$ cat src/rtl/masku_cmp_sequencer_pkg.sv
// Shared types and helpers for the mask-unit compare result sequencer.
// Optional counters in the top are enabled by MASKU_CMP_SEQ_PERF_EN.
package masku_cmp_sequencer_pkg;

    localparam int unsigned ELEN  = 64;
    localparam int unsigned ELENB = ELEN / 8;

    typedef enum logic [1:0] {
        EW8  = 2'd0,
        EW16 = 2'd1,
        EW32 = 2'd2,
        EW64 = 2'd3
    } vew_e;

    typedef enum logic [1:0] {
        IDLE,
        ACCUM,
        COMMIT
    } masku_seq_state_e;

    function automatic int unsigned idx_width(int unsigned n);
        return (n > 1) ? $clog2(n) : 1;
    endfunction

    // One mask bit per element; each lane delivers ELENB elements at EW8.
    function automatic int unsigned masku_elems_per_beat(
        int unsigned nr_lanes,
        vew_e        eew
    );
        return (nr_lanes * ELENB) >> eew;
    endfunction

endpackage

$ cat src/rtl/masku_cmp_sequencer_if.sv
// Handshake bundle between masku issue/lanes/writeback and the sequencer.
// slave = sequencer side, master = surrounding logic.
interface masku_cmp_sequencer_if #(
    parameter int unsigned NrLanes = 4,
    parameter int unsigned VlWidth = 16
) ();
    import masku_cmp_sequencer_pkg::*;

    localparam int unsigned PntWidth = idx_width(NrLanes * ELEN) + 1;

    logic                start_valid_i;
    logic                start_ready_o;
    logic [VlWidth-1:0]  start_vl_i;
    vew_e                start_eew_i;
    logic [NrLanes-1:0]  alu_valid_i;
    logic [NrLanes-1:0]  alu_ready_o;
    logic [PntWidth-1:0] vrf_pnt_o;
    logic                commit_valid_o;
    logic                commit_ready_i;
    logic                commit_last_o;
    logic                busy_o;
    logic                done_o;

    modport slave (
        input  start_valid_i, start_vl_i, start_eew_i,
        input  alu_valid_i, commit_ready_i,
        output start_ready_o, alu_ready_o, vrf_pnt_o,
        output commit_valid_o, commit_last_o, busy_o, done_o
    );

    modport master (
        output start_valid_i, start_vl_i, start_eew_i,
        output alu_valid_i, commit_ready_i,
        input  start_ready_o, alu_ready_o, vrf_pnt_o,
        input  commit_valid_o, commit_last_o, busy_o, done_o
    );

endinterface

$ cat src/rtl/masku_cmp_sequencer.sv
// Compare-result compression sequencer: owns vrf_pnt and mask-word commits.
// MASKU_CMP_SEQ_PERF_EN adds saturating stall/backpressure counters.
module masku_cmp_sequencer
    import masku_cmp_sequencer_pkg::*;
#(
    parameter int unsigned NrLanes = 4,
    parameter int unsigned VlWidth = 16
) (
    input  logic clk_i,
    input  logic rst_ni,
    masku_cmp_sequencer_if.slave seq
`ifdef MASKU_CMP_SEQ_PERF_EN
    ,
    output logic [31:0] stall_cnt_o,
    output logic [31:0] bp_cnt_o
`endif
);

    localparam int unsigned DataWidth = NrLanes * ELEN;
    localparam int unsigned PntWidth  = idx_width(DataWidth) + 1;
    localparam int unsigned SumWidth  = PntWidth + 1;
    localparam int unsigned CmpWidth  =
        (VlWidth > SumWidth) ? VlWidth : SumWidth;

    masku_seq_state_e     state_q, state_d;
    logic [PntWidth-1:0]  pnt_q, pnt_d;
    logic [VlWidth-1:0]   rem_q, rem_d;
    vew_e                 eew_q, eew_d;
    logic                 cval_q, cval_d;
    logic                 clast_q, clast_d;
    logic                 done_q, done_d;

    logic                 all_valid;
    logic                 commit_hs;
    logic [CmpWidth-1:0]  epb_w, rem_w, n_w;
    logic [SumWidth-1:0]  sum;
    logic [VlWidth-1:0]   rem_next;

    assign all_valid = &seq.alu_valid_i;
    assign epb_w     = CmpWidth'(masku_elems_per_beat(NrLanes, eew_q));
    assign rem_w     = CmpWidth'(rem_q);
    assign n_w       = (rem_w < epb_w) ? rem_w : epb_w;
    assign sum       = SumWidth'(pnt_q) + SumWidth'(n_w);
    assign rem_next  = rem_q - VlWidth'(n_w);

    always_comb begin
        state_d   = state_q;
        pnt_d     = pnt_q;
        rem_d     = rem_q;
        eew_d     = eew_q;
        cval_d    = cval_q;
        clast_d   = clast_q;
        done_d    = 1'b0;
        commit_hs = 1'b0;
        unique case (state_q)
            IDLE: begin
                if (seq.start_valid_i) begin
                    eew_d = seq.start_eew_i;
                    rem_d = seq.start_vl_i;
                    pnt_d = '0;
                    if (seq.start_vl_i == '0) begin
                        done_d = 1'b1;
                    end else begin
                        state_d = ACCUM;
                    end
                end
            end
            ACCUM: begin
                if (all_valid) begin
                    rem_d = rem_next;
                    if (sum == SumWidth'(DataWidth) || rem_next == '0) begin
                        pnt_d   = '0;
                        cval_d  = 1'b1;
                        clast_d = (rem_next == '0);
                        state_d = COMMIT;
                    end else begin
                        pnt_d = PntWidth'(sum);
                    end
                end
            end
            COMMIT: begin
                if (cval_q && seq.commit_ready_i) begin
                    commit_hs = 1'b1;
                    cval_d    = 1'b0;
                    clast_d   = 1'b0;
                    state_d   = clast_q ? IDLE : ACCUM;
                end
            end
            default: state_d = IDLE;
        endcase
    end

    always_ff @(posedge clk_i or negedge rst_ni) begin
        if (!rst_ni) begin
            state_q <= IDLE;
            pnt_q   <= '0;
            rem_q   <= '0;
            eew_q   <= EW8;
            cval_q  <= 1'b0;
            clast_q <= 1'b0;
            done_q  <= 1'b0;
        end else begin
            state_q <= state_d;
            pnt_q   <= pnt_d;
            rem_q   <= rem_d;
            eew_q   <= eew_d;
            cval_q  <= cval_d;
            clast_q <= clast_d;
            done_q  <= done_d;
        end
    end

    assign seq.start_ready_o  = (state_q == IDLE);
    assign seq.alu_ready_o    =
        {NrLanes{all_valid && (state_q == ACCUM)}};
    assign seq.vrf_pnt_o      = pnt_q;
    assign seq.commit_valid_o = cval_q;
    assign seq.commit_last_o  = clast_q;
    assign seq.busy_o         = (state_q != IDLE);
    // vl==0 completes from a register; the last commit completes on handshake.
    assign seq.done_o         = done_q | (commit_hs & clast_q);

`ifdef MASKU_CMP_SEQ_PERF_EN
    logic        start_acc;
    logic [31:0] stall_q, bp_q;

    assign start_acc = (state_q == IDLE) && seq.start_valid_i;

    always_ff @(posedge clk_i or negedge rst_ni) begin
        if (!rst_ni) begin
            stall_q <= '0;
            bp_q    <= '0;
        end else if (start_acc) begin
            stall_q <= '0;
            bp_q    <= '0;
        end else begin
            if (state_q == ACCUM && !all_valid && stall_q != '1) begin
                stall_q <= stall_q + 32'd1;
            end
            if (state_q == COMMIT && !seq.commit_ready_i && bp_q != '1) begin
                bp_q <= bp_q + 32'd1;
            end
        end
    end

    assign stall_cnt_o = stall_q;
    assign bp_cnt_o    = bp_q;
`endif

endmodule

$ cat src/flat_wrapper.sv
// flat-port wrapper written by rule: the top's interface ports become plain ports
module masku_cmp_sequencer_flat import masku_cmp_sequencer_pkg::*;
#(
    parameter int unsigned NrLanes = 4,
    parameter int unsigned VlWidth = 16
)
  (clk_i, rst_ni, seq_start_valid_i, seq_start_vl_i, seq_start_eew_i, seq_alu_valid_i, seq_commit_ready_i, seq_start_ready_o, seq_alu_ready_o, seq_vrf_pnt_o, seq_commit_valid_o, seq_commit_last_o, seq_busy_o, seq_done_o);
  masku_cmp_sequencer_if #(.NrLanes(NrLanes), .VlWidth(VlWidth)) seq_i ();
  input  logic clk_i;
  input  logic rst_ni;
  input wire logic [$bits(seq_i.start_valid_i)-1:0] seq_start_valid_i;
  input wire logic [$bits(seq_i.start_vl_i)-1:0] seq_start_vl_i;
  input wire logic [$bits(seq_i.start_eew_i)-1:0] seq_start_eew_i;
  input wire logic [$bits(seq_i.alu_valid_i)-1:0] seq_alu_valid_i;
  input wire logic [$bits(seq_i.commit_ready_i)-1:0] seq_commit_ready_i;
  output wire logic [$bits(seq_i.start_ready_o)-1:0] seq_start_ready_o;
  output wire logic [$bits(seq_i.alu_ready_o)-1:0] seq_alu_ready_o;
  output wire logic [$bits(seq_i.vrf_pnt_o)-1:0] seq_vrf_pnt_o;
  output wire logic [$bits(seq_i.commit_valid_o)-1:0] seq_commit_valid_o;
  output wire logic [$bits(seq_i.commit_last_o)-1:0] seq_commit_last_o;
  output wire logic [$bits(seq_i.busy_o)-1:0] seq_busy_o;
  output wire logic [$bits(seq_i.done_o)-1:0] seq_done_o;
  assign seq_i.start_valid_i = seq_start_valid_i;
  assign seq_i.start_vl_i = seq_start_vl_i;
  assign seq_i.start_eew_i = seq_start_eew_i;
  assign seq_i.alu_valid_i = seq_alu_valid_i;
  assign seq_i.commit_ready_i = seq_commit_ready_i;
  assign seq_start_ready_o = seq_i.start_ready_o;
  assign seq_alu_ready_o = seq_i.alu_ready_o;
  assign seq_vrf_pnt_o = seq_i.vrf_pnt_o;
  assign seq_commit_valid_o = seq_i.commit_valid_o;
  assign seq_commit_last_o = seq_i.commit_last_o;
  assign seq_busy_o = seq_i.busy_o;
  assign seq_done_o = seq_i.done_o;
  masku_cmp_sequencer #(.NrLanes(NrLanes), .VlWidth(VlWidth)) u_core (.clk_i(clk_i), .rst_ni(rst_ni), .seq(seq_i));
endmodule
$ cat config.mk
export PLATFORM = ihp-sg13g2
export DESIGN_NAME = masku_cmp_sequencer_flat
export DESIGN_NICKNAME = d
export VERILOG_FILES = /design/src/rtl/masku_cmp_sequencer_pkg.sv /design/src/rtl/masku_cmp_sequencer_if.sv /design/src/rtl/masku_cmp_sequencer.sv /design/src/flat_wrapper.sv
export SDC_FILE = /design/constraint.sdc
export NUM_CORES = 1
export LEC_CHECK = 0
export BUFFER_PORTS_ARGS = -buffer_cell sg13g2_buf_2
export CAP_MARGIN = 30
export CORE_MARGIN = 25
export CORE_UTILIZATION = 30
export CTS_CLUSTER_SIZE = 4
export DETAILED_ROUTE_END_ITERATION = 7
export PLACE_DENSITY = 0.53
export SYNTH_ARGS = -nofsm -noshare
export SYNTH_HDL_FRONTEND = slang
export SYNTH_SLANG_ARGS = --single-unit
$ cat constraint.sdc
create_clock -name clk_i -period 1.63 [get_ports clk_i]
set_input_delay 0.0815 -clock clk_i [delete_from_list [all_inputs] [get_ports clk_i]]
set_output_delay 0.0815 -clock clk_i [all_outputs]
set_load 0.005 [all_outputs]
$ cat ihp-sg13g2_excerpts/config.mk
# From ihp-sg13g2/config.mk (excerpt)
# The design's config.mk overrides what is set with ?=.
export DONT_USE_CELLS += \
sg13g2_lgcp_1 \
sg13g2_sighold \
sg13g2_slgcp_1 \
sg13g2_dfrbp_2
export MIN_ROUTING_LAYER    ?= Metal2
export MAX_ROUTING_LAYER    ?= Metal5
$ cat ihp-sg13g2_excerpts/tech.lef
# From ihp-sg13g2/lef/sg13g2_tech.lef (excerpt)
LAYER Metal1
  TYPE ROUTING ;
  DIRECTION HORIZONTAL ;
  PITCH 0.42 ;
  WIDTH 0.16 ;
END Metal1
LAYER Metal2
  TYPE ROUTING ;
  DIRECTION VERTICAL ;
  PITCH 0.48 ;
  WIDTH 0.20 ;
END Metal2
LAYER Metal3
  TYPE ROUTING ;
  DIRECTION HORIZONTAL ;
  PITCH 0.42 ;
  WIDTH 0.20 ;
END Metal3
LAYER Metal4
  TYPE ROUTING ;
  DIRECTION VERTICAL ;
  PITCH 0.48 ;
  WIDTH 0.20 ;
END Metal4
LAYER Metal5
  TYPE ROUTING ;
  DIRECTION HORIZONTAL ;
  PITCH 0.42 ;
  WIDTH 0.20 ;
END Metal5
# From ihp-sg13g2/lef/sg13g2_stdcell.lef (excerpt)
SITE CoreSite
  CLASS CORE ;
  SIZE 0.48 BY 3.78 ;
END CoreSite
$ cat ihp-sg13g2_excerpts/setRC.tcl
# From ihp-sg13g2/setRC.tcl (excerpt)
# Resistance in kohm and capacitance in pF, per um of wire. Final timing uses extracted values instead.
set_layer_rc -layer Metal2 -resistance 2.53519E-03 -capacitance 1.69121E-04
set_layer_rc -layer Metal3 -resistance 1.54329E-03 -capacitance 1.82832E-04
set_layer_rc -layer Metal4 -resistance 6.31424E-04 -capacitance 1.66454E-04
set_layer_rc -layer Metal5 -resistance 6.84051E-04 -capacitance 8.57431E-05
set_wire_rc -signal -resistance 2.07259E-03 -capacitance 1.73072E-04
set_wire_rc -clock -resistance 2.48603E-03 -capacitance 1.44812E-04
$ cat ihp-sg13g2_excerpts/cells.lib
/* An excerpt, not the whole library; the values are those that the flow read. It holds, for a
   selection of cell families, the type with the most total area after synthesis of the first run.
   Some cells of the worst setup path after synthesis of the first run are included. Delay tables
   are given for some arcs of that path. Where several tables fit an arc's edges, the slowest sets
   its delay; tables that set no delay on this path are left out. Other cells, attributes and tables
   are omitted. */
/* ihp-sg13g2/lib/sg13g2_stdcell_typ_1p20V_25C.lib */
library (sg13g2_stdcell_typ_1p20V_25C) {
  delay_model : table_lookup;
  capacitive_load_unit (1,pf);
  leakage_power_unit : "1pW";
  time_unit : "1ns";
  voltage_unit : "1V";
  nom_temperature : 25;
  nom_voltage : 1.2;
  operating_conditions (sg13g2_stdcell_typ_1p20V_25C) {
    process : 1;
    temperature : 25;
    voltage : 1.2;
  }
  lu_table_template (TIMING_DELAY_7x7ds1) {
    variable_1 : input_net_transition;
    variable_2 : total_output_net_capacitance;
  }
  cell (sg13g2_a21oi_1) {
    area : 9.072;
    cell_leakage_power : 114.477;
    pin (Y) {
      direction : "output";
      function : "!((A1*A2)+B1)";
    }
    pin (A1) {
      direction : "input";
      capacitance : 0.00301392;
    }
    pin (A2) {
      direction : "input";
      capacitance : 0.00304949;
    }
    pin (B1) {
      direction : "input";
      capacitance : 0.00287829;
    }
  }
  cell (sg13g2_a221oi_1) {
    area : 14.5152;
    pin (Y) {
      direction : "output";
      function : "!((A1*A2)+(B1*B2)+C1)";
      timing () {
        related_pin : "A2";
        timing_sense : negative_unate;
        timing_type : combinational;
        when : "(A1 * B1 * !B2 * !C1)";
        cell_rise (TIMING_DELAY_7x7ds1) {
          index_1 ("0.0186, 0.0966, 0.174, 0.3294, 0.6408, 1.263, 2.5074");
          index_2 ("0.001, 0.0234, 0.039, 0.0648, 0.108, 0.18, 0.3");
          values ( \
            "0.118621, 0.318279, 0.455509, 0.682144, 1.06126, 1.69295, 2.74547", \
            "0.148888, 0.349803, 0.48724, 0.714417, 1.09371, 1.72585, 2.77782", \
            "0.16945, 0.373222, 0.510878, 0.738071, 1.11769, 1.74922, 2.80309", \
            "0.200227, 0.415539, 0.554807, 0.782205, 1.16219, 1.79458, 2.84683", \
            "0.241427, 0.486626, 0.633852, 0.867223, 1.24912, 1.88153, 2.93511", \
            "0.2868, 0.592015, 0.759565, 1.01333, 1.41199, 2.05194, 3.10514", \
            "0.339234, 0.742133, 0.949066, 1.24206, 1.68704, 2.36914, 3.44898" \
          );
        }
      }
    }
    pin (A1) {
      direction : "input";
      capacitance : 0.00296655;
    }
    pin (A2) {
      direction : "input";
      capacitance : 0.00300247;
    }
    pin (B1) {
      direction : "input";
      capacitance : 0.00292453;
    }
    pin (B2) {
      direction : "input";
      capacitance : 0.00302059;
    }
    pin (C1) {
      direction : "input";
      capacitance : 0.0028559;
    }
  }
  cell (sg13g2_and3_1) {
    area : 12.7008;
    pin (X) {
      direction : "output";
      function : "(A*B*C)";
      timing () {
        related_pin : "A";
        timing_sense : positive_unate;
        timing_type : combinational;
        cell_rise (TIMING_DELAY_7x7ds1) {
          index_1 ("0.0186, 0.0966, 0.174, 0.3294, 0.6408, 1.263, 2.5074");
          index_2 ("0.001, 0.0234, 0.039, 0.0648, 0.108, 0.18, 0.3");
          values ( \
            "0.0899004, 0.165508, 0.209471, 0.281288, 0.400776, 0.599982, 0.93139", \
            "0.1217, 0.197818, 0.242069, 0.313883, 0.43344, 0.632438, 0.963896", \
            "0.144849, 0.222502, 0.266775, 0.338806, 0.458543, 0.657591, 0.989024", \
            "0.178454, 0.258423, 0.302779, 0.374426, 0.494357, 0.693771, 1.02473", \
            "0.226037, 0.313478, 0.357944, 0.429448, 0.548757, 0.747438, 1.07902", \
            "0.290366, 0.391842, 0.437284, 0.509197, 0.628273, 0.826591, 1.15729", \
            "0.379862, 0.503933, 0.553789, 0.627627, 0.746553, 0.945485, 1.27672" \
          );
        }
      }
    }
    pin (A) {
      direction : "input";
      capacitance : 0.00253572;
    }
    pin (B) {
      direction : "input";
      capacitance : 0.00251441;
    }
    pin (C) {
      direction : "input";
      capacitance : 0.00252248;
    }
  }
  cell (sg13g2_dfrbpq_1) {
    area : 48.9888;
    cell_leakage_power : 510.516;
    pin (Q) {
      direction : "output";
      function : "IQ";
    }
    pin (CLK) {
      direction : "input";
      capacitance : 0.00276968;
    }
    pin (D) {
      direction : "input";
      capacitance : 0.00141962;
    }
    pin (RESET_B) {
      direction : "input";
      capacitance : 0.00508666;
    }
    ff (IQ,IQN) {
      clear : "RESET_B'";
      clocked_on : "CLK";
      next_state : "D";
    }
  }
  cell (sg13g2_nand4_1) {
    area : 10.8864;
    pin (Y) {
      direction : "output";
      function : "!(A*B*C*D)";
      timing () {
        related_pin : "B";
        timing_sense : negative_unate;
        timing_type : combinational;
        cell_fall (TIMING_DELAY_7x7ds1) {
          index_1 ("0.0186, 0.0966, 0.174, 0.3294, 0.6408, 1.263, 2.5074");
          index_2 ("0.001, 0.0234, 0.039, 0.0648, 0.108, 0.18, 0.3");
          values ( \
            "0.0712232, 0.249198, 0.371532, 0.573904, 0.912287, 1.4768, 2.41725", \
            "0.0971045, 0.281225, 0.404159, 0.607289, 0.945852, 1.51009, 2.45048", \
            "0.115536, 0.311595, 0.435433, 0.638403, 0.97753, 1.54208, 2.48256", \
            "0.142168, 0.366828, 0.495835, 0.701153, 1.0408, 1.60588, 2.54714", \
            "0.179651, 0.458491, 0.602686, 0.821321, 1.16821, 1.73442, 2.67545", \
            "0.235331, 0.597597, 0.774187, 1.02576, 1.4034, 1.98936, 2.93715", \
            "0.322433, 0.80121, 1.02814, 1.34115, 1.78887, 2.44142, 3.4374" \
          );
        }
      }
    }
    pin (A) {
      direction : "input";
      capacitance : 0.00287103;
    }
    pin (B) {
      direction : "input";
      capacitance : 0.00301034;
    }
    pin (C) {
      direction : "input";
      capacitance : 0.00302907;
    }
    pin (D) {
      direction : "input";
      capacitance : 0.00299934;
    }
  }
  cell (sg13g2_o21ai_1) {
    area : 9.072;
    cell_leakage_power : 126.64;
    pin (Y) {
      direction : "output";
      function : "!((A1+A2)*B1)";
    }
    pin (A1) {
      direction : "input";
      capacitance : 0.00337155;
    }
    pin (A2) {
      direction : "input";
      capacitance : 0.0033406;
    }
    pin (B1) {
      direction : "input";
      capacitance : 0.00320963;
    }
  }
}
# The excerpt's cells in the synthesized netlist of the first run
[synth_cell_usage]
columns = ["lib_cell", "count", "area_um2"]
rows = [
  ["dfrbpq_1", 32, 1567.6],
  ["o21ai_1", 49, 444.5],
  ["a21oi_1", 25, 226.8],
  ["nand4_1", 10, 108.9],
  ["and3_1", 6, 76.2],
  ["a221oi_1", 5, 72.6],
  ["types not in the excerpt (22)", 202, 1802.9],
  ["total", 329, 4299.6],
]

# Cell delays on the worst setup path before layout of the first run
# Ideal clock, no wire load.
[synth_launch]
path_kind = "reg-to-reg"
launch_clock_arrival_ns = 0.0000
[synth_arcs]
columns = ["lib_cell", "arc", "edges", "in_slew_ns", "fanout", "load_cap_pF", "cell_delay_ns"]
rows = [
  ["dfrbpq_1", "CLK->Q", "rise->fall", 0.0000, 1, 0.0084, 0.1635],
  ["buf_8", "A->X", "fall->fall", 0.0358, 10, 0.0289, 0.0811],
  ["a21o_1", "B1->X", "fall->fall", 0.0269, 1, 0.0030, 0.0992],
  ["a221oi_1", "A2->Y", "fall->rise", 0.0276, 2, 0.0056, 0.1630],
  ["buf_2", "A->X", "rise->rise", 0.1405, 10, 0.0282, 0.1501],
  ["and3_1", "A->X", "rise->rise", 0.0709, 1, 0.0087, 0.1374],
  ["buf_8", "A->X", "rise->rise", 0.0573, 6, 0.0177, 0.0812],
  ["nand4_1", "B->Y", "rise->fall", 0.0242, 3, 0.0086, 0.1332],
  ["nand4_1", "C->Y", "fall->rise", 0.1341, 2, 0.0057, 0.0913],
  ["nand3_1", "B->Y", "rise->fall", 0.0662, 2, 0.0063, 0.1025],
  ["o21ai_1", "A2->Y", "fall->rise", 0.0803, 3, 0.0097, 0.1447],
  ["a21oi_1", "A2->Y", "rise->fall", 0.1362, 1, 0.0014, 0.0843],
]
[synth_capture]
arrival_time_ns = 1.4313
required_ns = 1.5007
slack_ns = 0.0694

==> flow_results.org, run 1 <==
** Status
- The run finished with clean final reports.

** Floorplan
- From bottom edge to top edge, the die measures about 170 um.
- I/O Pins :: 44
- Initial core utilization :: between 30% and 40%
- Well-tap cell count :: 0
- The floorplan step defined a die boundary enclosing 28810 um^2.
- The floorplan has 31 rows.
- Area of the core :: 13950 um^2
- The die is 169.7 um wide.

** Synth
- For this run, the leading register cell type out of synthesis is dfrbpq_1.
- Post-Syn Instances :: 329
- The average instance in the mapped netlist occupies around 13 um^2.
- Count of warnings emitted by yosys :: 1
- Post-synth net total :: 355
- Netlist area before placement :: 4300 um^2
- Post-synthesis sequential area ratio :: 36.46%
- FF+latch count, synth :: 32
- The number of different library cells used by synthesis comes to 28.

** STA
- Worst clock skew on the final layout :: approximately 0.0077 ns
- Crit share post-route :: between 90% and 100%
- Count of final max-slew check failures :: 0
- For the final routed database, the setup TNS stands at 0 ns.
- Transition time of the tightest slew-check pin :: 0.3223 ns
- Final hold violation count :: 0
- Final setup slack of the worst path :: about 0.044 ns
- Count of endpoints failing setup in the final report :: 0
- Headroom to the max-slew limit came out at 87.15%.
- RSZ-0062 raised after global routing :: yes
- Static timing analysis puts the maximum clock frequency at 630.4 MHz.
- The smallest clock period supported by the final layout is computed as approximately 1.6 ns.
- The number of max-fanout violations in the final report came to 0.

** Global route
- The via count of the first global-routing pass came to around 2700.
- The number of antenna violations at the first check in global routing is 0.
- The first global-routing pass estimated approximately 17 mm of wire.
- In the global route stage, overall resource usage came out at 5.237%.
- Pin count of the biggest net entering global routing :: 9
- GR Overflow Total :: 0

** Layout
- From synthesis to final layout, the design area changed by 22.83%.
- Net count, final :: roughly 460
- Layout cell share with drive strength beyond 1 :: between 10% and 20%
- Final Cell Area :: between 5000 and 6000 um^2
- Number of diodes :: 0
- The finished layout holds ~430 standard cells, fillers aside.
- The layout has around 970 filler cells.

** Setup path
- For the worst setup path, the data arrival time is roughly 1.7 ns.
- Type of destination of the critical path :: flip-flop
- The worst setup path is launched from a flip-flop.
- Along the worst path, the maximum fanout reaches 5.
- Worst setup path class :: flip-flop to flip-flop
- The signal on the critical path passes through a21o_1 -> a221oi_1 -> o21ai_1 -> buf_2 -> nand4_1 -> buf_1 -> a21o_1 -> nand3_1 -> o21ai_1 -> a21oi_1.
- The largest single stage delay on the critical path is approximately 0.23 ns.
- STA puts the critical path data required time at between 1.5 and 2 ns.
- Worst path slowest cell :: a221oi_1

** Clock tree
- Worst-skew pair later-pin latency :: 0.23 ns
- Maximum number of buffers from clock root to sink :: 2
- CTS saw 32 sinks.
- H-Tree Depth :: 3
- After clock tree synthesis, the clock-pin slew on the worst setup and hold paths is roughly 0.04 ns.
- Clock tree synthesis inserted a total of 9 buffers.
- TritonCTS clock tree :: done
- Clk root buf :: buf_4

** Routing
- Routed wire length :: 11.03 mm
- The routed layout has around 2600 vias.
- Metal4 layer wire length in the routed design :: ~200 um
- ANT nets after route :: 0
- For this block, the initial DRC count from the detailed router was between 200 and 250.
- Metal3 wirelength from detailed routing :: ~5.2 mm
- After detailed routing, the number of vias per cell comes to ~6.
- Dividing the detail-routed wire length by the instance count gives about 25 um.
- Number of iterations in the first detailed-routing pass :: 4
- For this run, design rule violations remaining after detail routing come to 0.
- Routed Metal2 length :: approximately 5.7 mm

** Job
- Reported max-cap violation count :: 0

** Placement
- Detailed placement finished with a half-perimeter wire length of approximately 8.6 mm.
- In this run the tool buffered the top-level ports with 43 buffer cells.
- At the end of routability-driven placement, the weighted congestion stood at between 0.4 and 0.5.
- DP Worst Slack :: -0.07711 ns
- Counting tap cells, the placed design contains a total of 400 instances.
- Once placement finished, the instance area stood at 4870 um^2.

** Power and ir drop
- Part of the total power dissipated in combinational logic :: between 30 and 40%
- After layout, the design draws a total of between 3 and 4 mW.
- In this run, the clock network consumes between 10% and 20% of the power.
- Switching power :: 1.054 mW
- In this run the static leakage power is around 550 nW.
- In this run switching power makes up between 30 and 40% of total power.
- The worst-case IR drop observed on VDD is around 17000 uV.
- In this run the power density over the cells is between 600 and 700 nW/um^2.
- Fraction of power consumed by sequential logic :: between 40% and 50%
- P_int :: around 2.2 mW

** Min path
- The tightest min-delay check is of the input pin to flip-flop type.
## repair_timing
item / in CTS / in global routing
hold buffers: 0 / 1
pin swaps: 3 / 17
hold endpoints to repair: 0 / 1
setup buffers: 5 / 18
gates resized for setup: 1 / 22
endpoints found under the setup margin: 11 / 13
## worst max-delay path, delay by kind of cell (launching register included)
family | cells | cell delay, ns
compound gates | 6 | 0.92
buf+inv | 2 | 0.19
flops | 1 | 0.20
simple gates | 2 | 0.17
## Yosys cell counts (all sizes together), types with 10 or more instances
master / n / share of area (%)
nand3: 12 / 2.5
nor4: 11 / 2.8
inv: 25 / 3.2
nand4: 10 / 2.5
nor2: 31 / 5.3
o21ai: 49 / 10
nand2: 30 / 5.1
a22oi: 15 / 3.8
and2: 10 / 2.1
buf: 22 / 4.5
a21oi: 25 / 5.3
dfrbpq: 32 / 36
## state kept, by name, summed over array words and instances (netlist names)
name / flops
u_core.eew_q: 2
u_core.seq.commit_valid_o: 1
u_core.seq.commit_last_o: 1
u_core.seq.vrf_pnt_o: 9
u_core.done_q: 1
u_core.rem_q: 16
u_core.state_q: 2
## cells in the final DEF, fill, tap and decap left out, types with 11 or more instances in the layout
master | netlist | routed
buf_1 | 19 | 59
buf_2 | 1 | 52
o21ai_1 | 49 | 49
nor2_1 | 30 | 30
nand2_1 | 30 | 29
dfrbpq_1 | 32 | 27
inv_1 | 25 | 24
a21oi_1 | 25 | 22
a22oi_1 | 15 | 15
nand3_1 | 12 | 12
buf_4 | 0 | 12
nor4_1 | 11 | 11
## final cells by class
| cell class | count | area, um^2 | area share (%) |
|---|---|---|---|
| Sequential cell | 32 | 1577 | 29.85 |
| Multi-Input combinational cell | 250 | 2429 | 46.00 |
| Inverter | 25 | 137.9 | 2.611 |
| Timing Repair Buffer | 117 | 1007 | 19.07 |
| Clock buffer | 9 | 130.6 | 2.473 |
## layer usage
layer	share of wire [%]	GRT usage [%]
Metal2	51	12.60
Metal3	47	8.753
Metal4	1.8	0
Metal5	0	0
## power groups by stage
stage / logic (mW) / clock network (mW) / registers [mW]
floorplan: 0.822 / 0 / 1.48
global placement: 1.15 / 0 / 1.53
detailed placement: 1.16 / 0 / 1.53
CTS: 1.19 / 0.414 / 1.52
global route: 1.44 / 0.449 / 1.56
finish: 1.28 / 0.405 / 1.53
## logic make-up (layout without fill, tap and decap cells)
logic type                after synthesis  after routing  synth area share, %
xor gates and xnor gates                5              5                1.688
DFF                                    32             32                36.46
muxes                                   4              4                1.688
buffers and inverters                  47            151                7.680
and+or+nand+nor                       141            141                29.62
AOI/OAI and AO/OA                     100            100                22.86
## stage by stage
| stage | utilization, % | hold slack [ns] |
|---|---|---|
| floorplan | - | 0.1759 |
| global placement | 34.91 | 0.2450 |
| detailed placement | 34.91 | 0.2450 |
| CTS | 36.30 | 0.002200 |
| global route | 37.86 | 0.02332 |
| finish | 37.86 | 0.01889 |
## final timing paths
check / start / endpoint / slack, ns / cells past startpoint
worst max register to register: u_core.seq.vrf_pnt_o[0] / u_core.seq.vrf_pnt_o[0] / 0.04 / 10
max in group asynchronous: rst_ni / u_core.seq.vrf_pnt_o[5] / 1.06 / 3
worst min register to register: u_core.rem_q[9] / u_core.rem_q[9] / 0.30 / 2
min in group asynchronous: rst_ni / u_core.rem_q[11] / 0.09 / 1
worst min-delay path: seq_start_eew_i[1] / u_core.eew_q[1] / 0.02 / 3
worst max-delay path: u_core.seq.vrf_pnt_o[0] / u_core.seq.vrf_pnt_o[0] / 0.04 / 10
Power figures use the tool's default switching activity.
==> run 2, diff against run 1 <==
--- a/config.mk
+++ b/config.mk
@@ -5,6 +5,7 @@
 export SDC_FILE = /design/constraint.sdc
 export NUM_CORES = 1
 export LEC_CHECK = 0
+export ABC_AREA = 1
 export BUFFER_PORTS_ARGS = -buffer_cell sg13g2_buf_2
 export CAP_MARGIN = 30
 export CORE_MARGIN = 25
@@ -12,6 +13,7 @@
 export CTS_CLUSTER_SIZE = 4
 export DETAILED_ROUTE_END_ITERATION = 7
 export PLACE_DENSITY = 0.53
+export REMOVE_ABC_BUFFERS = 1
 export SYNTH_ARGS = -nofsm -noshare
 export SYNTH_HDL_FRONTEND = slang
 export SYNTH_SLANG_ARGS = --single-unit
==> run 2 against run 1 <==
Net effect: the flow now finishes with violations (setup timing); critical path type unchanged; clock skew is 0.00079 ns higher; clock-buffer cell count is the same; die area fell by 3.5%.
==> flow_results.org, run 2 <==
** Setup path
- The worst register-to-register path ends at u_core.rem_q[9].
- The combined buffer and inverter count along the critical path came to 12 (+10).
- Type of destination of the critical path :: flip-flop
- On the critical path, the stage with the largest delay is an instance of dfrbpq_2.
- In this run the critical register-to-register path is launched from u_core.eew_q[1].
- Data required time at the worst endpoint :: 1.73 ns (about the same)
- The highest cell delay on the worst timing path came to 0.20 ns (-0.03 ns).
- Worst setup path start :: u_core.eew_q[1]
- In this design, the largest share of critical-path delay is due to buffers and inverters.
- Stages on worst setup path :: 26 (+16)
- The worst setup path is of the flip-flop to flip-flop kind.
- The critical-path maximum fanout was 5 (unchanged).
- The worst endpoint data arrival time came to 2.44 ns (+0.76 ns).
- Worst R2R Path Depth :: 26 (+16)
- End point of the critical path :: u_core.rem_q[9]
- Critical Path Start Type :: flip-flop
- The worst-case register-to-register setup slack is -0.71 ns (-0.75 ns).
- Cell type with the highest occurrence count on the critical path :: buf_1

** STA
- Count of endpoints failing setup in the final report :: 25 (+25)
- The final count of pins violating max slew came to 0 (unchanged).
- Final Critical Period :: 2.341 ns (+0.7548 ns)
- The normalized max-slew margin came to 85.85% (-1.3 points).
- Crit share post-route :: 143.6% (+46 points)
- Transition time of the tightest slew-check pin :: 0.3548 ns (+0.03252 ns)
- Final sum of negative setup slack :: -12.42 ns (-12.42 ns)
- Worst clock skew on the final layout :: 0.008484 ns (+0.0007887 ns)
- Final setup slack of the worst path :: -0.7111 ns (-0.7548 ns)
- Pins over their fanout limit :: 0 (unchanged)
- The count of endpoints failing hold in the final timing report came to 0 (unchanged).
- RSZ-0062 raised after global routing :: yes
- The highest achievable clock rate was 427.1 MHz (-32%).

** Synth
- The multiplexer fraction of the synthesized cell area was 0% (-1.7 points).
- Netlist area before placement :: 4090 um^2 (-4.9%)
- Post-synthesis sequential area ratio :: 38.33% (+1.9 points)
- FF+latch count, synth :: 32 (unchanged)
- Most used flip-flop cell after synthesis :: dfrbpq_1
- Largest family of logic cells by synthesized area :: simple AND/OR/NAND/NOR gates
- The portion of synthesized cell area occupied by the leading cell type is 38.33% (+1.9 points).
- The average footprint of a synthesized cell was 12.47 um^2 (-4.6%).
- The count of different cell masters after synthesis was 25 (-11%).
- Post-synth top area cell :: dfrbpq_1
- Yosys instantiated no cell more often than nand2_1.
- The area fraction in and, or, nand and nor cells after synthesis was 33.81% (+4.2 points).
- The gate count of the mapped netlist came to 328 (-0.30%).
- Fraction of the mapped netlist area in compound gates :: 14.28% (-8.6 points)
- After synthesis, the most frequently instantiated cells are nand2_1, inv_1, o21ai_1.
- Count of warnings emitted by yosys :: 1 (unchanged)
- By area the synthesized netlist is led by dfrbpq_1, nand2_1, o21ai_1, inv_1, nand3_1.
- The xor-xnor portion of the synthesized cell area came to 4.969% (+3.3 points).

** Layout
- Final instance count without filler cells :: 524 (+21%)
- The number of nets in the layout was 552 (+20%).
- Leading cell type in the layout, fill and taps excluded :: buf_1
- Synthesis-to-finish area growth :: 42.64%
- The number of fillers in the final layout is 877 (-9.5%).
- The share of layout cells above drive strength 1 came to 24.24% (+5.8 points).
- The number of antenna diodes was 0 (unchanged).
- Largest register FFs :: 16 (unchanged)
- In the layout the commonest cells are buf_1, buf_2, inv_1, nand2_1, o21ai_1.
- Most flops, register :: u_core.rem_q

** Routing
- Via-per-instance ratio :: 5.177 (-14%)
- The via count of the routed design was 2713 (+3.8%).
- The post-route antenna net violation count came to 0 (unchanged).
- The first-pass detailed-route iteration total came to 4 (unchanged).
- The wire length on Metal4 is 315 um (+60%).
- Post-route DRC violation count :: 0 (unchanged)
- Routed wire length :: 10.72 mm (-2.8%)
- The detailed-route wire length per cell is 20.46 um (-20%).
- Violation count after the first detailed-routing iteration :: 113 (-50%)
- The wire length on Metal2 was 6.322 mm (+12%).
- Metal3 wirelength from detailed routing :: 4.082 mm (-21%)

** Global route
- Global-route wire length before repair :: 16.72 mm (-2.2%)
- Total routing usage reported by global routing :: 5.260% (+0.023 points)
- Pin count of the biggest net entering global routing :: 9 (unchanged)
- The total congestion overflow is 0 (unchanged).
- The number of antenna violations at the first check in global routing is 0 (unchanged).
- Metal2 demand-to-capacity share in global routing :: 14.18% (+1.6 points)
- GR peak layer :: Metal2
- The fraction of Metal3 tracks used by global routing was 7.460% (-1.3 points).
- The global-route track usage on Metal4 came to 0.1745% (+0.17 points).
- The via count of the first global-routing pass came to 2698 (+1.1%).

** Clock tree
- The number of buffers inserted during clock tree synthesis is 9 (unchanged).
- H-Tree Depth :: 3 (unchanged)
- TritonCTS clock tree :: done
- Clock transition at the registers of the reported paths :: 0.04 ns (about the same)
- The number of buffers on the longest clock path came to 2 (unchanged).
- Post-CTS Hold Fix Bufs :: 0 (unchanged)
- CTS sink cnt :: 32 (unchanged)
- CTS placed an instance of buf_4 at the clock tree root.
- The clock insertion delay at the later pin of the skew report is 0.23 ns (about the same).

** Floorplan
- Overall die height :: 166.8 um (-1.7%)
- Floorplan row count :: 30 (-3.2%)
- The starting density of the core was 31.05% (+0.22 points).
- The tap cell instance count is 0 (unchanged).
- Die Outline Area :: 27810 um^2 (-3.5%)
- I/O Pins :: 44 (unchanged)
- Area of the core :: 13170 um^2 (-5.6%)
- The die extent in x came to 166.8 um (-1.7%).

** Power and ir drop
- The leakage power figure came to 477.0 nW (-14%).
- Peak supply drop :: 12880 uV (-26%)
- Power per cell area :: 660.3 nW/um^2 (+8.6%)
- Post-route total power :: 3.852 mW (+20%)

** Placement
- HPWL after DPL :: 8.038 mm (-6.8%)
- The number of placed instances, taps included is 470 (+18%).
- The number of buffer cells added on primary ports came to 43 (unchanged).
- Routability-driven placement congestion ratio :: 0.4854 (-1.5%)

** Status
- The checks that failed: setup timing.
- The flow ran to the end, but the final reports show violations.

** Min path
- The number of stages on the worst hold path came to 3 (unchanged).
- The worst hold path belongs to the class input pin to flip-flop.

** Job
- The max-capacitance violation count is 0 (unchanged).
run 2: cell types whose count changed after synthesis, sizes merged, moves of 6 or more:
cell,delta
nor4,-6
buf,-11
xnor2,+6
inv,+21
nand2b,+9
and3,-6
nand2,+39
nand3,+12
and2,-9
or2,-8
o21ai,-9
a22oi,-13
run 2: worst reg2reg max path, stage delays in order (launching register included):
cell and delay [ns]:
dfrbpq_2 0.20, nor2_2 0.06, buf_2 0.09, xnor2_1 0.14, nand3_1 0.16, nand2_2 0.08
nand3_1 0.10, o21ai_1 0.08, nor2_2 0.07, inv_2 0.03, o21ai_1 0.07, nand3_1 0.06
buf_4 0.11, buf_8 0.08, nand3_1 0.10, nand2_2 0.06, nand2_2 0.07, buf_1 0.08
buf_1 0.07, buf_1 0.07, buf_1 0.06, buf_1 0.06, buf_1 0.06, buf_1 0.06
buf_1 0.06, o21ai_1 0.08, o21ai_1 0.06
run 2: logic make-up (layout without fill, tap and decap cells):
group	count (synthesis)	count (layout)
AO/OA/AOI/OAI	63	63
XOR/XNOR	14	14
buffers and inverters	57	253
flip-flops	32	32
AND/OR/NAND/NOR	162	162
run 2: cell type report:
class	instances	area [um^2]	share of cell area, %
Timing Repair Buffer	198	1560	26.75
Multi-Input combinational cell	239	2308	39.56
Clock buffer	9	130.6	2.240
Inverter	46	263.1	4.510
Sequential cell	32	1571	26.94
run 2: layer usage:
layer   part of all wire (%)  vias to the layer above
Metal1                     -                     1479
Metal2                    59                     1185
Metal4                   2.9                        0
Metal5                     0                        -
Metal3                    38                       49
run 2: what timing repair did:
item	CTS	global route
setup endpoints to repair	25	29
gates resized for setup	25	28
pin swaps	14	19
cloned	0	0
setup buffers	56	18
run 2: report_power, final:
part	switching (mW)	internal [mW]
sequential	0.102	1.39
combinational	1.01	0.951
clock	0.193	0.202
run 2: metrics by stage:
stage               hold slack (ns)  setup WS, ns  util, %  instance area [um^2]
global route                0.01232       -0.9049    44.28                  5833
detailed placement           0.2633       -0.6283    39.41                  5191
CTS                         0.02668       -0.5877    43.58                  5741
floorplan                    0.1785       -0.4649        -                  3993
global placement             0.2620       -0.6116    39.41                  5191
finish                      0.03906       -0.7111    44.28                  5833
run 2: how the worst min path moves through the flow:
stage | start | to
detailed placement | seq_start_eew_i[0] | u_core.eew_q[0]
floorplan | rst_ni | u_core.done_q
CTS | seq_start_eew_i[0] | u_core.eew_q[0]
global placement | seq_start_eew_i[0] | u_core.eew_q[0]
global route | seq_start_eew_i[0] | u_core.eew_q[0]
finish | seq_start_eew_i[0] | u_core.eew_q[0]
==> run 3, diff against run 2 <==
--- a/config.mk
+++ b/config.mk
@@ -12,7 +12,7 @@
 export CORE_UTILIZATION = 30
 export CTS_CLUSTER_SIZE = 4
 export DETAILED_ROUTE_END_ITERATION = 7
-export PLACE_DENSITY = 0.53
+export PLACE_DENSITY = 0.52
 export REMOVE_ABC_BUFFERS = 1
 export SYNTH_ARGS = -nofsm -noshare
 export SYNTH_HDL_FRONTEND = slang
==> constraint.sdc (replaced) <==
create_clock -name clk_i -period 2.85 [get_ports clk_i]
set_input_delay 0.1425 -clock clk_i [delete_from_list [all_inputs] [get_ports clk_i]]
set_output_delay 0.1425 -clock clk_i [all_outputs]
set_load 0.005 [all_outputs]
==> run 3 against run 2 <==
Net effect: the flow now finishes without violations; final area fell by 21%; fmax fell by 7.0%; global-route usage fell by 0.68 points; flip-flop and latch count did not move; clock-buffer cell count did not move; clock power fell by 44%; combinational power fell by 67%; via count fell by 20%; critical path type unchanged; largest cell class unchanged; highest routed layer unchanged.
==> flow_results.org, run 3 (same netlist as run 2, synthesis figures left out) <==
** Status
- Outcome :: finished clean

** Clock tree
- The clock slew seen by the registers of the worst setup and hold paths was 0.04 ns (about the same).
- The buffer count from post-CTS setup fixing came to 0 (-100%).
- Inserted Clock Buffers :: 9 (unchanged)
- Clk root buf :: buf_4
- CTS sink cnt :: 32 (unchanged)
- The number of buffers on the longest clock path came to 2 (unchanged).
- TritonCTS clock tree :: done
- The number of hold-repair buffers added at the cts stage was 0 (unchanged).
- The post-CTS resize count came to 0 (-100%).
- Worst-skew pair later-pin latency :: 0.23 ns (about the same)
- The H-tree level count came to 3 (unchanged).

** Global route
- GR Overflow Total :: 0 (unchanged)
- Pin count of the biggest net entering global routing :: 9 (unchanged)
- The global-route total usage across every layer was 4.580% (-0.68 points).
- The number of antenna violations at the first check in global routing came to 0 (unchanged).
- Global-route wire length before repair :: 14.44 mm (-14%)
- The via count of the first global-routing pass is 2287 (-15%).

** Routing
- Routed wire length :: 9.103 mm (-15%)
- In this run the top signal layer used is Metal4.
- The wire length on Metal4 came to 87 um (-72%).
- Via-per-instance ratio :: 5.667 (+9.4%)
- Metal3 wirelength from detailed routing :: 3.990 mm (-2.3%)
- The via count of the routed design came to 2176 (-20%).
- The wire length on Metal2 is 5.026 mm (-20%).
- The first-pass detailed-route iteration total came to 4 (unchanged).
- The detailed-route wire length per cell is 23.71 um (+16%).
- The post-route antenna net violation count came to 0 (unchanged).
- Post-route DRC violation count :: 0 (unchanged)
- Violation count after the first detailed-routing iteration :: 97 (-14%)

** Floorplan
- Well-tap cell count :: 0 (unchanged)
- The starting density of the core was 31.05% (unchanged).
- The area of the core was 13170 um^2 (unchanged).
- The die extent in x was 166.8 um (unchanged).
- The height of the die was 166.8 um (unchanged).
- The number of rows in the core area was 30 (unchanged).
- I/O Pins :: 44 (unchanged)
- The floorplan die area is 27810 um^2 (unchanged).

** Setup path
- The worst endpoint data arrival time came to 2.62 ns (+0.18 ns).
- In this design, the critical path's most frequently occurring cell is nand3_1.
- The highest cell delay on the worst timing path is 0.26 ns (+0.06 ns).
- The critical-path maximum fanout was 8 (+3).
- Type of destination of the critical path :: flip-flop
- Worst setup path class :: flip-flop to flip-flop
- On the critical path, the stage with the largest delay is an instance of nand3_1.
- Critical Path Start Type :: flip-flop
- Family with the most delay on the worst path :: simple AND/OR/NAND/NOR gates
- Buf+Inv Stages, Crit Path :: 2 (-10)
- Worst R2R Path Depth :: 21 (-19%)
- Stages on worst setup path :: 21 (-19%)
- Data required time at the worst endpoint :: 2.95 ns (+1.22 ns)
- Cell Chain, Critical Path :: nor2_2 -> xnor2_1 -> nand2_1 -> nand2_2 -> nor2b_2 -> nand2_2 -> nand3_1 -> o21ai_1 -> nor2_2 -> inv_2 -> o21ai_1 -> nand3_1 -> nand3_1 -> inv_1 -> a21oi_2 -> nand3_1 -> nor2_2 -> nor2_1 -> nand2_2 -> nand4_1 -> nand2_1

** Layout
- Layout cell share with drive strength beyond 1 :: 19.27% (-5.0 points)
- Most flops, register :: u_core.rem_q
- Highest-count cells in the layout ignoring fill and taps :: nand2_1, inv_1, buf_2
- Leading cell type in the layout, fill and taps excluded :: nand2_1
- The number of flip-flops under the largest register name came to 16 (unchanged).
- The area growth from synthesis to layout is 13.04%.
- Number of diodes :: 0 (unchanged)
- Final Cell Area :: 4623 um^2 (-21%)
- The number of nets in the layout was 412 (-25%).

** STA
- Worst rel slew slack :: 90.03% (+4.2 points)
- Count of final max-slew check failures :: 0 (unchanged)
- The number of max-fanout violations in the final report is 0 (unchanged).
- The post-route setup TNS is 0 ns (+12.42 ns).
- Final hold violation count :: 0 (unchanged)
- The highest achievable clock rate was 397.1 MHz (-7.0%).
- The clock period minus final worst setup slack came to 2.519 ns (+0.1774 ns).
- Setup repair after global routing left no endpoint under its margin.
- Transition time of the tightest slew-check pin :: 0.2499 ns (-0.1049 ns)
- The worst clock skew came to 0.004771 ns (-0.003713 ns).
- The final-report setup violation count is 0 (-100%).
- Crit share post-route :: 88.37% (-55 points)

** Placement
- Number of I/O port buffers :: 43 (unchanged)
- The estimated wirelength of the detail-placed design was 7.586 mm (-5.6%).
- Cell area after placement :: 4492 um^2 (-13%)
- The global placement routability congestion was 0.4923 (+1.4%).

** Min path
- The path class of the tightest hold or removal check is input pin to flip-flop.
- The number of stages on the worst hold path came to 3 (unchanged).

** Power and ir drop
- The leakage power figure was 542.1 nW (+14%).
- The worst vdd rail ir drop is 3218 uV (-75%).
- Power per cell area :: 378.1 nW/um^2 (-43%)
- Post-route total power :: 1.748 mW (-55%)

** Job
- Reported max-cap violation count :: 0 (unchanged)
run 3: cell types whose count changed in the layout (fill, tap and decap cells not counted), moves of 10 or more:
cell / previous run / this run
buf_1: 141 / 15
nand2_1: 41 / 61
nand2_2: 28 / 8
buf_2: 55 / 43
nor2_1: 16 / 26
nor2_2: 16 / 6
run 3: final cells by class:
type	instances	area (um^2)
Fill cell	912	8549
Multi-Input combinational cell	239	2170
Sequential cell	32	1568
Timing Repair Buffer	58	499.0
Inverter	46	255.8
Clock buffer	9	130.6
run 3: worst register-to-register path: stages, from the launching register on:
cell and delay (ns):
dfrbpq_1 0.25, nor2_2 0.08, xnor2_1 0.15, nand2_1 0.07
nand2_2 0.06, nor2b_2 0.07, nand2_2 0.13, nand3_1 0.08
o21ai_1 0.11, nor2_2 0.09, inv_2 0.04, o21ai_1 0.08
nand3_1 0.26, nand3_1 0.15, inv_1 0.07, a21oi_2 0.08
nand3_1 0.15, nor2_2 0.10, nor2_1 0.06, nand2_2 0.07
nand4_1 0.14, nand2_1 0.07
run 3: stage by stage:
step / hold WS (ns) / util (%) / std cells / setup WS [ns]
after floorplan: 0.2395 / - / 317 / 0.7551
after global placement: 0.3008 / 34.10 / 375 / 0.3586
after detailed placement: 0.3007 / 34.10 / 375 / 0.3359
after CTS: 0.08693 / 35.10 / 384 / 0.3150
after global routing: 0.07411 / 35.10 / 384 / 0.02526
final: 0.09465 / 35.10 / 384 / 0.3315
run 3: path summary, 6_finish.rpt:
kind / slack (ns) / endpoint / startpoint
max: 0.33 / u_core.seq.commit_valid_o / u_core.eew_q[0]
min: 0.09 / u_core.eew_q[1] / seq_start_eew_i[1]
max reg2reg: 0.33 / u_core.seq.commit_valid_o / u_core.eew_q[0]
min reg2reg: 0.31 / u_core.seq.commit_last_o / u_core.seq.commit_last_o
max in group asynchronous: 2.11 / u_core.seq.vrf_pnt_o[0] / rst_ni
min in group asynchronous: 0.16 / u_core.seq.vrf_pnt_o[8] / rst_ni
run 3: report_power, final:
part           switching, mW  internal (mW)
clock                  0.105          0.115
combinational          0.396          0.259
sequential            0.0766          0.796
total                  0.578           1.17
run 3: per-layer routing:
layer / up-vias / GRT usage (%)
Metal1: 1197 / -
Metal2: 964 / 11.58
Metal3: 15 / 7.213
Metal4: 0 / 0
Metal5: - / 0
